[config.mk]
export PLATFORM = asap7
export DESIGN_NAME = uart_rx_word
export DESIGN_NICKNAME = d
export VERILOG_FILES = /design/src/rtl/uart_rx_word.sv
export SDC_FILE = /design/constraint.sdc
export NUM_CORES = 1
export LEC_CHECK = 0
export BUFFER_PORTS_ARGS = -buffer_cell BUFx4_ASAP7_75t_R
export CORE_MARGIN = 1
export CORE_UTILIZATION = 63
export CORNER = BC
export CTS_CLUSTER_SIZE = 24
export DETAILED_ROUTE_END_ITERATION = 16
export HOLD_SLACK_MARGIN = 5.0
export PLACE_DENSITY = 0.85
export SYNTH_ARGS = -nofsm -noshare
export SYNTH_HDL_FRONTEND = slang
export SYNTH_SLANG_ARGS = --single-unit
[constraint.sdc]
# times in ps, capacitances in fF
create_clock -name in_clk -period 294 [get_ports in_clk]
set_input_delay 58.8 -clock in_clk [delete_from_list [all_inputs] [get_ports in_clk]]
set_output_delay 58.8 -clock in_clk [all_outputs]
set_load 1 [all_outputs]
[src/rtl/uart_rx_word.sv]
// UART receiver that packs BPS/8 consecutive bytes (LSB byte first) into one word with a valid/ready output.
// Define UART_RX_PARITY_EN to expect an even-parity bit between the data bits and the stop bit.
module uart_rx_word #(
    parameter int CLKS_PER_BIT = 87,
    parameter int BPS          = 16
) (
    input  logic           in_clk,
    input  logic           in_reset,
    input  logic           rx_serial,
    input  logic           in_ready,
    output logic [BPS-1:0] out_word,
    output logic           out_valid,
    output logic           out_frame_err,
    output logic           out_overrun
);

    localparam int NBYTES = BPS / 8;
    localparam int IDX_W  = (NBYTES > 1) ? $clog2(NBYTES) : 1;
    localparam int CNT_W  = $clog2(CLKS_PER_BIT);
    localparam logic [CNT_W-1:0] CNT_LAST = CNT_W'(CLKS_PER_BIT - 1);
    localparam logic [CNT_W-1:0] CNT_MID  = CNT_W'((CLKS_PER_BIT - 1) / 2);
    localparam logic [IDX_W-1:0] IDX_LAST = IDX_W'(NBYTES - 1);

    typedef enum logic [2:0] {
        S_IDLE   = 3'd0,
        S_START  = 3'd1,
        S_DATA   = 3'd2,
`ifdef UART_RX_PARITY_EN
        S_PARITY = 3'd3,
`endif
        S_STOP   = 3'd4
    } state_t;

`ifdef UART_RX_PARITY_EN
    function automatic logic f_even_parity_ok(input logic [7:0] data, input logic par);
        return ((^data) == par);
    endfunction
`endif

    logic             r_sync1;
    logic             r_sync2;
    logic             r_rx_prev;
    state_t           r_state;
    logic [CNT_W-1:0] r_clk_cnt;
    logic [2:0]       r_bit_cnt;
    logic [7:0]       r_shift;
    logic             r_par_err;
    logic [IDX_W-1:0] r_byte_idx;
    logic [BPS-1:0]   r_asm;
    logic [BPS-1:0]   r_out_word;
    logic             r_out_valid;
    logic             r_frame_err;
    logic             r_overrun;

    logic             w_fall;
    logic             w_stop_ok;
    logic [BPS-1:0]   w_word;

    assign out_word      = r_out_word;
    assign out_valid     = r_out_valid;
    assign out_frame_err = r_frame_err;
    assign out_overrun   = r_overrun;

    // Assembly register with the byte currently in the shifter merged into its slot.
    always_comb begin
        w_fall    = r_rx_prev & ~r_sync2;
        w_stop_ok = r_sync2 & ~r_par_err;
        w_word    = r_asm;
        w_word[{r_byte_idx, 3'b000} +: 8] = r_shift;
    end

    // Synchronizer, frame FSM, word assembly and output handshake.
    always_ff @(posedge in_clk) begin
        if (in_reset) begin
            r_sync1     <= 1'b1;
            r_sync2     <= 1'b1;
            r_rx_prev   <= 1'b1;
            r_state     <= S_IDLE;
            r_clk_cnt   <= '0;
            r_bit_cnt   <= 3'd0;
            r_shift     <= 8'd0;
            r_par_err   <= 1'b0;
            r_byte_idx  <= '0;
            r_asm       <= '0;
            r_out_word  <= '0;
            r_out_valid <= 1'b0;
            r_frame_err <= 1'b0;
            r_overrun   <= 1'b0;
        end else begin
            r_sync1     <= rx_serial;
            r_sync2     <= r_sync1;
            r_rx_prev   <= r_sync2;
            r_frame_err <= 1'b0;
            r_overrun   <= 1'b0;
            if (r_out_valid && in_ready) begin
                r_out_valid <= 1'b0;
            end
            case (r_state)
                S_IDLE: begin
                    r_clk_cnt <= '0;
                    r_bit_cnt <= 3'd0;
                    r_par_err <= 1'b0;
                    if (w_fall) begin
                        r_state <= S_START;
                    end
                end
                S_START: begin
                    // Mid-start check rejects short low glitches without reporting them.
                    if (r_clk_cnt == CNT_MID) begin
                        r_clk_cnt <= '0;
                        r_state   <= r_sync2 ? S_IDLE : S_DATA;
                    end else begin
                        r_clk_cnt <= r_clk_cnt + CNT_W'(1);
                    end
                end
                S_DATA: begin
                    if (r_clk_cnt == CNT_LAST) begin
                        r_clk_cnt <= '0;
                        r_shift   <= {r_sync2, r_shift[7:1]};
                        r_bit_cnt <= r_bit_cnt + 3'd1;
                        if (r_bit_cnt == 3'd7) begin
`ifdef UART_RX_PARITY_EN
                            r_state <= S_PARITY;
`else
                            r_state <= S_STOP;
`endif
                        end
                    end else begin
                        r_clk_cnt <= r_clk_cnt + CNT_W'(1);
                    end
                end
`ifdef UART_RX_PARITY_EN
                S_PARITY: begin
                    if (r_clk_cnt == CNT_LAST) begin
                        r_clk_cnt <= '0;
                        r_par_err <= ~f_even_parity_ok(r_shift, r_sync2);
                        r_state   <= S_STOP;
                    end else begin
                        r_clk_cnt <= r_clk_cnt + CNT_W'(1);
                    end
                end
`endif
                S_STOP: begin
                    if (r_clk_cnt == CNT_LAST) begin
                        r_clk_cnt <= '0;
                        r_state   <= S_IDLE;
                        if (w_stop_ok) begin
                            r_asm <= w_word;
                            if (r_byte_idx == IDX_LAST) begin
                                r_byte_idx <= '0;
                                // A held word is only replaced when it is consumed in this same cycle.
                                if (!r_out_valid || in_ready) begin
                                    r_out_word  <= w_word;
                                    r_out_valid <= 1'b1;
                                end else begin
                                    r_overrun <= 1'b1;
                                end
                            end else begin
                                r_byte_idx <= r_byte_idx + IDX_W'(1);
                            end
                        end else begin
                            r_frame_err <= 1'b1;
                            r_byte_idx  <= '0;
                        end
                    end else begin
                        r_clk_cnt <= r_clk_cnt + CNT_W'(1);
                    end
                end
                default: begin
                    r_state <= S_IDLE;
                end
            endcase
        end
    end

endmodule

# Word level (Yosys, flattened, before mapping)
# Index checks and enable logic that the tools add are counted.
# totals
latch_bits	0
ff_bits	60
word_cells	73
ramBits	0
rom_bits	0
mem_count	0
# classes
div_mod_pow	0
multipliers	0
n_lt_le_gt_ge	0
bitwise	5
muxes	23
reduce_logical	15
addsub	4
eq_ne	11
n_shift	2
# op_table
op	count
7-bit one-hot mux with 3 select lines	1
3-bit two-way mux	6
16-bit bitwise mux	1
8-bit by 6-bit variable shift with 16-bit output, first input constant	1
8-bit by 6-bit variable part select with 16-bit output	1
7-bit two-way mux	2
3-bit one-hot mux with 4 select lines	1
1-bit two-way mux	10
2-bit inequality test, second input constant	5
5-bit AND reduction	2
7-bit by 1-bit adder with 7-bit output, second input constant	1
7-bit by 6-bit == test with 1-bit output, second input constant	1
7-bit == test, second input constant	1
3-bit == test, second input constant	2
4-bit negator with 6-bit output	1
3-bit one-hot mux with 2 select lines	1
2-bit AND reduction	3
5-bit OR reduction	1
1-bit inverter	4
3-bit by 1-bit adder with 3-bit output, second input constant	1
3-bit by 1-bit == test with 1-bit output, second input constant	1
3-bit by 2-bit == test with 1-bit output, second input constant	1
3-bit zero test	1
3-bit AND reduction	1
10 further kinds	10

# Longest topological paths before layout
# Gate-level depths: netlist of the first run.
# logic_depth
ltp_word	7
depth_mapped	8

# Least setup slack after synthesis of the first run
# OpenSTA, ideal clock, no wires.
# synth_path
path_type	register to register
startpoint	register r_clk_cnt[3]
endpoint	register r_asm[7]
required_time_ps	278.8
t_arrival_ps	179.6
setup_ps	15.2
path_stages_with_launch	8
n_path_buf	2
slack_ps	99.2
cell_sequence	DFFHQNx1 -> INVx1 -> OR4x1 -> OR5x1 -> BUFx6f -> BUFx12f -> NAND2x1 -> OA211x2
# synth_via
elab_chain_len	2
# synth_rtl
element	line	rtl
start: declaration	44	logic [CNT_W-1:0] r_clk_cnt;
start signal: assignment	113	r_clk_cnt <= r_clk_cnt + CNT_W'(1);
start signal: assignment	129	r_clk_cnt <= r_clk_cnt + CNT_W'(1);
start signal: assignment	166	r_clk_cnt <= r_clk_cnt + CNT_W'(1);
7-bit == test	144	if (r_clk_cnt == CNT_LAST) begin
3-bit AND reduction (no source line)	n/a	
end signal: assignment	148	r_asm <= w_word;
end: declaration	49	logic [BPS-1:0] r_asm;
# Every way passes these cells.
# A chain may end at the register's enable or synchronous reset.

# Worst setup path after layout of the first run
# layout_path
startpoint	register r_state[1]
endpoint	register r_asm[0]
# layout_via
elab_chain_len	2
# layout_rtl
element	line	rtl
start: declaration	43	state_t r_state;
start signal: assignment	111	r_state <= r_sync2 ? S_IDLE : S_DATA;
3-bit == test	98	case (r_state)
3-bit AND reduction (no source line)	n/a	
# Every way passes these cells.

==> impl.org, run 1 <==
** Logic synthesis
- The synthesized netlist contains 33 unique library cells.
- Main synth FF type :: DFFHQNx1_ASAP7_75t_R
- Synthesis produced a netlist whose cell count is roughly 280.
- After synthesis the cells add up to 35.08 um2.
- After synthesis, the mean cell area works out to approximately 0.13 um2.
- FF+latch count, synth :: 52
- Of all flip-flops after synthesis, the portion carrying an async set or reset was 0%.
- Portion of the post-synthesis area used by sequential elements :: a little over two fifths
- Post-Syn Nets :: around 280
- Warnings from Yosys :: 1

** Clock network
- Clock latency on the worst-skew pair :: ~44 ps
- CTS hold repair buffers :: 0
- CTS tree :: built
- Post-CTS setup buffers :: 0
- Number of clock sinks :: 52
- The tree is rooted in a BUFx2_ASAP7_75t_R.
- Worst-case clock buffer depth :: 2
- Gates resized during post-CTS repair numbered 0.
- TritonCTS created 5 clock buffers.
- The H-tree generated during clock tree synthesis spans 2 levels.
- After clock tree synthesis, the clock-pin slew on the worst setup and hold paths is roughly 36 ps.

** Routing
- Final wirelength :: 492 um
- Post-DRT Antenna Nets :: 0
- Iter 0 DRT Violations :: 36
- In the routed design, unresolved DRC markers number 0.
- Drt pass-1 iters :: 4
- Dividing the detail-routed wire length by the instance count gives about 1.4 um.
- Across all layers, the routed design uses roughly 2.2k vias.
- Via count normalized by instance count :: ~6.2

** Floorplan
- After floorplanning, the core was divided into 27 placement rows.
- Die height :: around 9.5 um
- The die covers just under 90 um2.
- Horizontal die dimension :: ~9.5 um
- Starting Density :: about two thirds
- The total area inside the core boundary comes to roughly 54 um2.
- Boundary Pins :: 23

** Final layout
- For this run, the share of the core covered by cells in the final layout is between 70% and 80%.
- Layout Cells excl Fill :: approximately 350
- Number of nets in the final layout :: 297
- 0 antenna diodes ended up in the layout.
- # fillers :: around 270
- Fraction of final layout cells with drive strength greater than 1 :: a little under two fifths
- Summing all non-filler instances in the final layout gives an area of around 39 um2.
- Compared with the post-synthesis result, the final layout area differs by 10.60%.

** Timing
- Setup violations remaining at the end of the flow were counted as 0.
- Setup repair after global routing left no endpoint under its margin.
- Normalized max-slew margin :: between 60% and 70%
- For the pin with the worst max-slew slack, the measured transition is 102.1 ps.
- Of the available clock period, the critical path in the final layout requires 83.92%.
- Summed over all failing endpoints, the final setup total negative slack is 0 ps.
- The smallest clock period supported by the final layout is computed as 246.7 ps.
- On the final layout, the worst hold slack is 31.63 ps.
- Max Clock Skew :: ~5.7 ps
- The number of pins exceeding their max-slew limit in the final report is 0.
- The number of hold violations in the final report was 0.
- Across all setup checks in the final design, the least slack found is between 40 and 50 ps.
- Static timing analysis puts the maximum clock frequency at a little over 4000 MHz.

** Critical path
- For this design, the slowest cell found on the critical path is OR5x1_ASAP7_75t_R.
- Broken down by cell family, the worst path's largest delay share belongs to simple AND/OR/NAND/NOR gates.
- For the worst setup path, the data required time is ~330 ps.
- For this run, the slowest stage of the critical path takes 73 ps.
- Startpoint types :: flip-flop
- Cell-by-cell trace of the critical path :: INVx1 -> OR3x1 -> OR5x1 -> NAND2x1 -> OA211x2
- By startpoint and endpoint, the worst setup path is classified as reg -> reg.
- At the worst endpoint, the arrival time is ~280 ps.
- The number of buffers and inverters on the critical path is 1.
- CP max FO :: 17
- Type of destination of the critical path :: flip-flop

** Pwr
- After layout, the design draws a total of between 0.5 and 0.6 mW.
- Peak supply drop :: 5005 uV
- Static Leak :: between 20 and 30 nW
- In this run the power density over the cells is 13880 mW/mm2.

** Placement
- The number of placed instances, taps included, is between 300 and 400.
- In this run the cell area measured after placement is about 37 um2.
- The wire-length estimate of the detail-placed layout is 355.6 um.
- In this run the tool buffered the top-level ports with 22 buffer cells.
- Global placement routability congestion :: 0.5093
- Post-place setup slack :: 52.94 ps

** Worst hold path
- Worst hold-check path type :: in -> reg

** GRT
- Entering global routing, the biggest net connects 32 pins.
- Total gr overflow :: 0
- For this run, the total global-route usage over all layers was measured as 7.046%.
- The via count of the first global-routing pass was 2043.
- The first global-routing pass estimated 827 um of wire.

** Run status
- Status :: finished, final reports clean

** Flow run
- Across the run, the number of max-cap violations was 0.
[final cells by class]
| type | count | area (um2) | area share (%) |
|---|---|---|---|
| Sequential cell | 52 | 15.16 | 39.08 |
| Tap cell | 54 | 1.575 | 4.059 |
| Clock buffer | 8 | 1.356 | 3.495 |
| Multi-Input combinational cell | 156 | 15.85 | 40.85 |
| Inverter | 53 | 2.347 | 6.050 |
| Timing Repair Buffer | 25 | 2.508 | 6.464 |
[sequential cells by signal (all words and copies together), names as in the netlist]
name           count
r_state            3
out_valid          1
r_bit_cnt          3
out_word          16
r_sync2            1
r_shift            8
out_frame_err      1
r_clk_cnt          7
out_overrun        1
r_byte_idx         1
r_rx_prev          1
r_asm              8
r_sync1            1
[cells in the final DEF, fill, tap and decap left out, drive strengths merged, types with 3 or more instances in the layout]
cell    Yosys  routed
OR3         9       9
OR4         3       3
OR5         5       5
AND3        8       8
OA21       18      18
DFFHQN     52      52
XNOR2       4       4
NOR2       20      20
AO21        4       4
INV        53      53
AND4        3       3
OAI21       4       4
NAND2      22      22
BUF        16      33
OR2         3       3
OA211      18      18
AND2       24      24
[synth_stat cells, drive strengths merged, types with 4 or more instances]
cell    count  area (um2)
AND2       24       2.100
INV        53       2.347
XNOR2       4      0.6415
AO21        4      0.3499
AND3        8      0.6998
OAI21       4      0.4666
NOR2       20       1.750
OA21       18       1.837
BUF        16       1.720
OR5         5      0.5832
NAND2      22       1.925
OR3         9      0.8019
DFFHQN     52       15.16
OA211      18       2.100
[kinds of logic (layout without fill, tap and decap cells)]
kind of cell | after synthesis | after routing | synth area share (%)
fa+ha+maj | 1 | 1 | 0.3741
xor+xnor | 5 | 5 | 2.286
compound gates | 52 | 52 | 16.71
buf+inv | 69 | 86 | 11.60
simple gates | 98 | 98 | 25.81
flops | 52 | 52 | 43.23
[power breakdown]
part | switching [mW] | total [mW] | leakage (nW) | internal [mW]
clock network | 0.0896 | 0.212 | 1.22 | 0.122
registers | 0.00904 | 0.282 | 8.48 | 0.273
logic | 0.0241 | 0.0443 | 15.5 | 0.0202
[per-layer routing]
| metal | wire (um) | global-route usage (%) |
|---|---|---|
| M6 | 0 | 0 |
| M5 | 12 | 2.320 |
| M7 | 0 | 0 |
| M3 | 247 | 15.01 |
| M4 | 32 | 2.313 |
| M2 | 199 | 14.47 |
[final timing paths]
check | from | endpoint | slack, ps | cells after the start
max | r_state[1] | r_asm[0] | 47 | 5
min reg2reg | r_sync1 | r_sync2 | 33 | 1
min | in_reset | r_bit_cnt[1] | 32 | 2
max reg2reg | r_state[1] | r_asm[0] | 47 | 5
(Power assumes the default switching activity.)
==> run 2: changes to the inputs <==
Settings changed: CORE_UTILIZATION 63 to 53, PLACE_DENSITY 0.85 to 0.77.
Clock period 294 ps to 200 ps, I/O delays scaled along.
==> run 2 against run 1 <==
Compared with the run above:
- worst hold slack got worse by 17 ps
- routed wire length rose by 5.5%
- largest cell class unchanged
- critical endpoint is now out_word[5]
- count of clock-buffer cells in the layout fell by 3
- die area rose by 15%
- critical path type unchanged
- global-route usage fell by 0.43 points
==> impl.org, run 2 (same netlist as run 1, synthesis figures left out) <==
** Timing
- The worst path in the final design needs a cycle of 194.9 ps, including I/O delays and setup.
- Number of setup violations in the final report :: 0
- Headroom to the max-slew limit came out at 81.33%.
- Number of hold violations in the final report :: 0
- Tightest Pin Transition :: about 60 ps
- Max Clock Skew :: ~4.1 ps
- The number of pins exceeding their max-slew limit in the final report was 0.
- The worst path uses a little over nine tenths of the clock period.
- Setup total negative slack on the finished layout was measured at 0 ps.
- Maximum frequency from static timing analysis :: between 5000 and 6000 MHz
- Setup repair after global routing left no endpoint under its margin.
- Setup slack on the critical path of the routed design comes to approximately 5.1 ps.

** Clock network
- CTS hold repair buffers :: 0
- Clock-pin slew was measured on the worst setup and hold paths at ~33 ps.
- Cts bufs inserted :: 5
- H-tree depth :: 2
- Post-cts repair resize count :: 0
- The clock passes through at most 2 buffers.
- TritonCTS built the clock tree.
- Number of clock sinks :: between 50 and 60
- Post-CTS setup buffers :: 0
- For the worst-skew pair, the clock arrives at the later sink with an insertion delay of 42 ps.
- The tree is rooted in a BUFx2_ASAP7_75t_R.

** Placement
- In this run the tool buffered the top-level ports with 22 buffer cells.
- At the placement stage, the worst setup path has a slack of slightly above 8 ps.
- In this run, placement finished with an instance count of 356.
- The wire-length estimate of the detail-placed layout is ~380 um.
- Global placement routability congestion :: approximately 0.52

** Routing
- After detailed routing, the number of vias per cell comes to a little over 6.
- Post-DRT Antenna Nets :: 0
- After the first detailed-routing iteration, the DRC count stood at 38.
- The pre-antenna-repair detailed-routing pass consisted of 3 iterations.
- Average wire per cell in the routed design :: roughly 1.4 um
- After detailed routing, the total wire length is 519 um.
- After detailed routing, the number of remaining DRC violations is 0.
- Via count of the routed design :: approximately 2.2k

** GRT
- The via count of the first global-routing pass is between 2k and 2.5k.
- For this run the aggregate overflow at the end of global routing stands at 0.
- The first global-routing pass estimated ~870 um of wire.
- Global routing usage summed across all routing layers :: 6.615%
- Largest net degree at the start of global routing :: 36

** Final layout
- N_diodes :: 0
- Flip-flop count of the largest register, all copies and words added :: 16
- Layout Cells excl Fill :: around 360
- Number of nets in the final layout :: 309
- Highest-count cells in the layout ignoring fill and taps :: DFFHQNx1_ASAP7_75t_R, INVx1_ASAP7_75t_R, AND2x2_ASAP7_75t_R
- The library cell used most frequently in the layout, excluding fill and tap cells, is DFFHQNx1_ASAP7_75t_R.
- Fraction of final layout cells with drive strength greater than 1 :: between 30% and 40%
- # fillers :: approximately 370
- The area growth from synthesis to layout is 11.85%.

** Critical path
- Startpoint types :: flip-flop
- Type of destination of the critical path :: flip-flop
- Of all nets on the critical path, the largest fanout is 12.
- STA puts the critical path data required time at around 230 ps.
- Type of the worst setup path :: reg -> reg
- WP data arrival :: approximately 230 ps

** Floorplan
- Num rows :: 29
- In this run the standard cell core region covers 63.42 um2.
- The die is a little over 10 um wide.
- The die covers 102.7 um2.
- Die height :: 10.14 um
- The initial utilization of the core area, before any placement, comes to 55.31%.
- 23 I/O pins were placed.

** Flow run
- Max-capacitance violation count :: 0

** Worst hold path
- The min-delay analysis places its worst path in the category in -> reg.

** Pwr
- Static Leak :: roughly 26 nW
- Peak supply drop :: 3993 uV
- Power per unit of standard cell area :: about 17000 mW/mm2

** Run status
- The run finished with clean final reports.
==> run 2: area by class of cell <==
class	instances	area, um2	share of cell area [%]
well taps	58	1.691	4.311
multi-input cells	156	15.85	40.39
clock inverters	2	0.1458	0.3716
flip-flops and latches	52	15.16	38.65
clock buffers	5	0.3645	0.9290
inverters	53	2.347	5.983
repair buffers	37	3.674	9.365
==> run 2: per-layer routing <==
metal | GRT usage [%] | wire, um | part of all wire (%) | vias to the layer above
M7 | 0 | 0 | 0 | -
M5 | 2.113 | 14 | 2.7 | 0
M2 | 14.59 | 213 | 41 | 1175
M1 | - | - | - | 945
M4 | 2.271 | 34 | 6.6 | 17
M6 | 0 | 0 | 0 | 0
M3 | 13.19 | 256 | 49 | 74
==> run 2: metrics by stage <==
stage	hold WS (ps)	total power, mW	instance area (um2)	utilization [%]
global placement	31.12	0.4994	38.72	61.06
CTS	13.51	0.6525	39.23	61.86
floorplan	30.38	0.4961	35.08	-
finish	14.86	0.6492	39.23	61.86
detailed placement	31.33	0.5003	38.72	61.06
global route	11.62	0.6678	39.23	61.86
==> run 2: worst max-delay path: stages, from the launching register on <==
cell and delay (ps):
DFFHQNx1_ASAP7_75t_R 46, INVx1_ASAP7_75t_R 14, AND4x2_ASAP7_75t_R 32, AND5x2_ASAP7_75t_R 34, BUFx3_ASAP7_75t_R 23, AND2x2_ASAP7_75t_R 19, OA21x2_ASAP7_75t_R 14
==> run 2: path summary, 6_finish.rpt <==
check / cells past startpoint / slack, ps / end / from
max: 6 / 5 / out_word[5] / r_clk_cnt[4]
min: 3 / 15 / out_overrun / in_ready
max reg2reg: 6 / 5 / out_word[5] / r_clk_cnt[4]
min reg2reg: 1 / 29 / r_sync2 / r_sync1
==> run 2: where the power goes <==
part	total (mW)	leakage, nW	switching, mW	internal, mW
combinational	0.0727	17.5	0.0393	0.0333
clock	0.164	0.315	0.124	0.0403
sequential	0.412	8.48	0.0113	0.401
total	0.649	26.3	0.174	0.475
==> run 3: changes to the inputs <==
Settings changed: GPL_TIMING_DRIVEN from default to 0, SETUP_SLACK_MARGIN from default to 50.0.
==> run 3 against run 2 <==
Compared with the run above:
- cell area rose by 20%
- count of clock-buffer cells in the layout rose by 2
- final cell count rose by 14%
- register-to-register slack improved by 3 ps
- global-route usage rose by 1.4 points
- routed wire length rose by 22%
- via count rose by 13%
- first-iteration DRC count rose by 47%
- sequential power fell by 1%
- largest cell class unchanged
==> impl.org, run 3 (same netlist as run 1, synthesis figures left out) <==
** GRT
- In the global route stage, overall resource usage came out at 7.975%.
- The first global-routing pass estimated around 1.0 mm of wire.
- Entering global routing, the biggest net connects 17 pins.
- Global routing finished with a remaining overflow of 0.
- The via count of the first global-routing pass is about 2.3k.

** Pwr
- Power per unit of standard cell area :: about 16000 mW/mm2
- Fraction of power consumed by sequential logic :: 55.0%
- For this design the static power due to leakage is ~39 nW.
- Switching Share :: 26.17%
- The worst-case IR drop observed on VDD is 4808 uV.
- Combinational fraction of design power :: 15.5%
- For this design the total switching power over the nets is 0.1930 mW.
- Per report_power, the clock group accounts for around 30% of the total.
- The internal portion of the total power is 0.5445 mW.

** Timing
- Fraction of the cycle the final worst path needs :: between 90% and 100%
- Number of setup violations in the final report :: 0
- Setup Total Neg Slack :: 0 ps
- On the final layout, the worst hold slack is 13.29 ps.
- The number of pins exceeding their max-slew limit in the final report was 0.
- Based on the critical path, the design can be clocked at up to ~5200 MHz.
- At the pin with the least slew margin, the transition time is between 30 and 40 ps.
- Measured against its own limit, the worst slew margin works out to around nine tenths.
- For the finished layout, the period the worst path requires is between 150 and 200 ps.
- Max Clock Skew :: 4.831 ps
- The number of hold violations in the final report is 0.
- Setup repair after global routing could not meet its margin everywhere.

** Critical path
- Required time at the endpoint of the critical path :: between 200 and 250 ps
- Launch point of the worst reg-to-reg path :: r_clk_cnt[5]
- On the critical path, the stage with the largest delay is an instance of DFFHQNx1_ASAP7_75t_R.
- Worst setup path startpoint :: r_clk_cnt[5]
- In this design, the largest share of critical-path delay is due to simple AND/OR/NAND/NOR gates.
- The critical path runs through a total of 7 cells.
- The critical path is of the reg -> reg type.
- For the worst flop-to-flop path, the logic depth is 7.
- Data on the critical path arrives at its endpoint at between 200 and 250 ps.
- Startpoint types :: flip-flop
- On the worst path, the slowest cell contributes a delay of ~47 ps.
- CP max FO :: 5
- Cell-by-cell trace of the critical path :: INVx2 -> OR4x1 -> OR5x1 -> BUFx6f -> BUFx12f -> NAND2x1 -> OA211x2
- STA classifies the critical path endpoint as a flip-flop.
- Buf/Inv on CP :: 3

** Routing
- Amount of wire on M4 after detailed routing :: between 50 and 60 um
- After detailed routing, the number of vias per cell comes to between 6 and 7.
- Summing over every cut layer, the via total after detailed routing is ~2.5k.
- Remaining design rule violation count :: 0
- The detail route stage leaves a number of antenna-violating nets equal to 0.
- Iter 0 DRT Violations :: 56
- After detailed routing, the wire length on M2 is ~260 um.
- After detailed routing, the M3 layer carries between 300 and 400 um of wire.
- Routed signal wires occupy layers up through M5.
- Drt pass-1 iters :: 4
- Dividing the detail-routed wire length by the instance count gives approximately 1.5 um.
- Final wirelength :: around 630 um

** Worst hold path
- The min-delay analysis places its worst path in the category in -> reg.
- Instance count along the most critical hold path :: 2
- Hold Startpoint :: rx_serial

** Floorplan
- Overall die area :: between 100 and 150 um2
- The die is 10.14 um wide.
- Pin placement for this block handled 23 I/O pins.
- The core region is about 63 um2.
- Row generation in the floorplan step produced 29 rows.
- Die height :: about 10 um
- Starting Density :: 55.31%

** Run status
- Status :: finished, final reports clean

** Final layout
- The library cells used most frequently in the layout, excluding fill and tap cells, are DFFHQNx1_ASAP7_75t_R, INVx1_ASAP7_75t_R, BUFx3_ASAP7_75t_R.
- The register with the most flip-flops in the layout has 16 of them.
- Once layout is done, the placed cells without fillers occupy 47.08 um2.
- The count of cells in the finished layout, fillers not included, comes to 414.
- Fraction of final layout cells with drive strength greater than 1 :: about half
- Number of nets in the final layout :: 359
- Compared with the post-synthesis result, the final layout area differs by 34.21%.
- The number of antenna diodes in the final layout is 0.
- The library cell used most frequently in the layout, excluding fill and tap cells, is DFFHQNx1_ASAP7_75t_R.

** Placement
- The number of placed instances, taps included, is between 300 and 400.
- At the end of routability-driven placement, the weighted congestion stood at between 0.5 and 0.6.
- The placed instances occupy a cell area of between 40 and 50 um2.
- Port bufs :: 22
- Final HPWL from detailed placement :: roughly 400 um

** Clock network
- Cts bufs inserted :: 5
- H-tree depth :: 2
- CTS hold repair buffers :: 0
- TritonCTS built the clock tree.
- Clock-pin transition on the worst setup and hold timing paths :: 35 ps
- Clock latency on the worst-skew pair :: around 44 ps
- Counting every sink on the clock net gives 52.
- In this run the deepest clock path goes through 2 buffers.
- Clk root buf :: BUFx2_ASAP7_75t_R

** Flow run
- The tool flagged a number of max-cap violations equal to 0.
[run 3: worst register-to-register path: cells and delay by family, from the launching register on]
kind	cells	stage delay, ps
simple gates	3	75
buf+inv	3	41
compound gates	1	20
flops	1	47
[run 3: metrics by stage]
stage | utilization, % | worst slack (ps) | total power [mW]
floorplan | - | 7.210 | 0.4973
global placement | 63.56 | -3.745 | 0.5075
detailed placement | 63.56 | -4.725 | 0.5078
CTS | 71.98 | 7.638 | 0.7326
finish | 74.23 | 7.934 | 0.7375
global route | 74.23 | 4.411 | 0.7554
[run 3: power groups by stage]
| stage | Combinational, mW | Clock [mW] | Sequential [mW] |
|---|---|---|---|
| after floorplan | 0.0752 | 0 | 0.422 |
| after global placement | 0.0850 | 0 | 0.422 |
| after detailed placement | 0.0851 | 0 | 0.423 |
| after CTS | 0.106 | 0.221 | 0.406 |
| after global routing | 0.118 | 0.231 | 0.406 |
| final | 0.114 | 0.218 | 0.406 |
[run 3: routing by layer]
| metal | track usage [%] | vias up |
|---|---|---|
| M1 | - | 1046 |
| M2 | 17.81 | 1311 |
| M3 | 16.01 | 122 |
| M4 | 2.636 | 15 |
| M5 | 2.240 | 0 |
| M6 | 0 | 0 |
| M7 | 0 | - |
[run 3: what timing repair did]
| action | CTS | global route |
|---|---|---|
| gates cloned | 3 | 0 |
| setup buffers | 35 | 11 |
| pin swaps | 31 | 19 |
| setup endpoints to repair | 66 | 68 |
| gates resized for setup | 33 | 14 |
[run 3: layout make-up]
type / count / area, um2
multi-input combinational: 156 / 17.38
fill: 318 / 16.34
sequential: 52 / 15.18
timing repair buffer: 71 / 7.509
inverter: 53 / 2.420
buffer: 16 / 2.070
tap: 58 / 1.691
clock buffer: 7 / 0.7144
clock inverter: 1 / 0.1166
[run 3: worst paths after layout]
kind | to | slack [ps]
setup / recovery | r_asm[7] | 8
hold / removal | r_sync1 | 13
setup reg to reg | r_asm[7] | 8
hold reg to reg | r_sync2 | 32
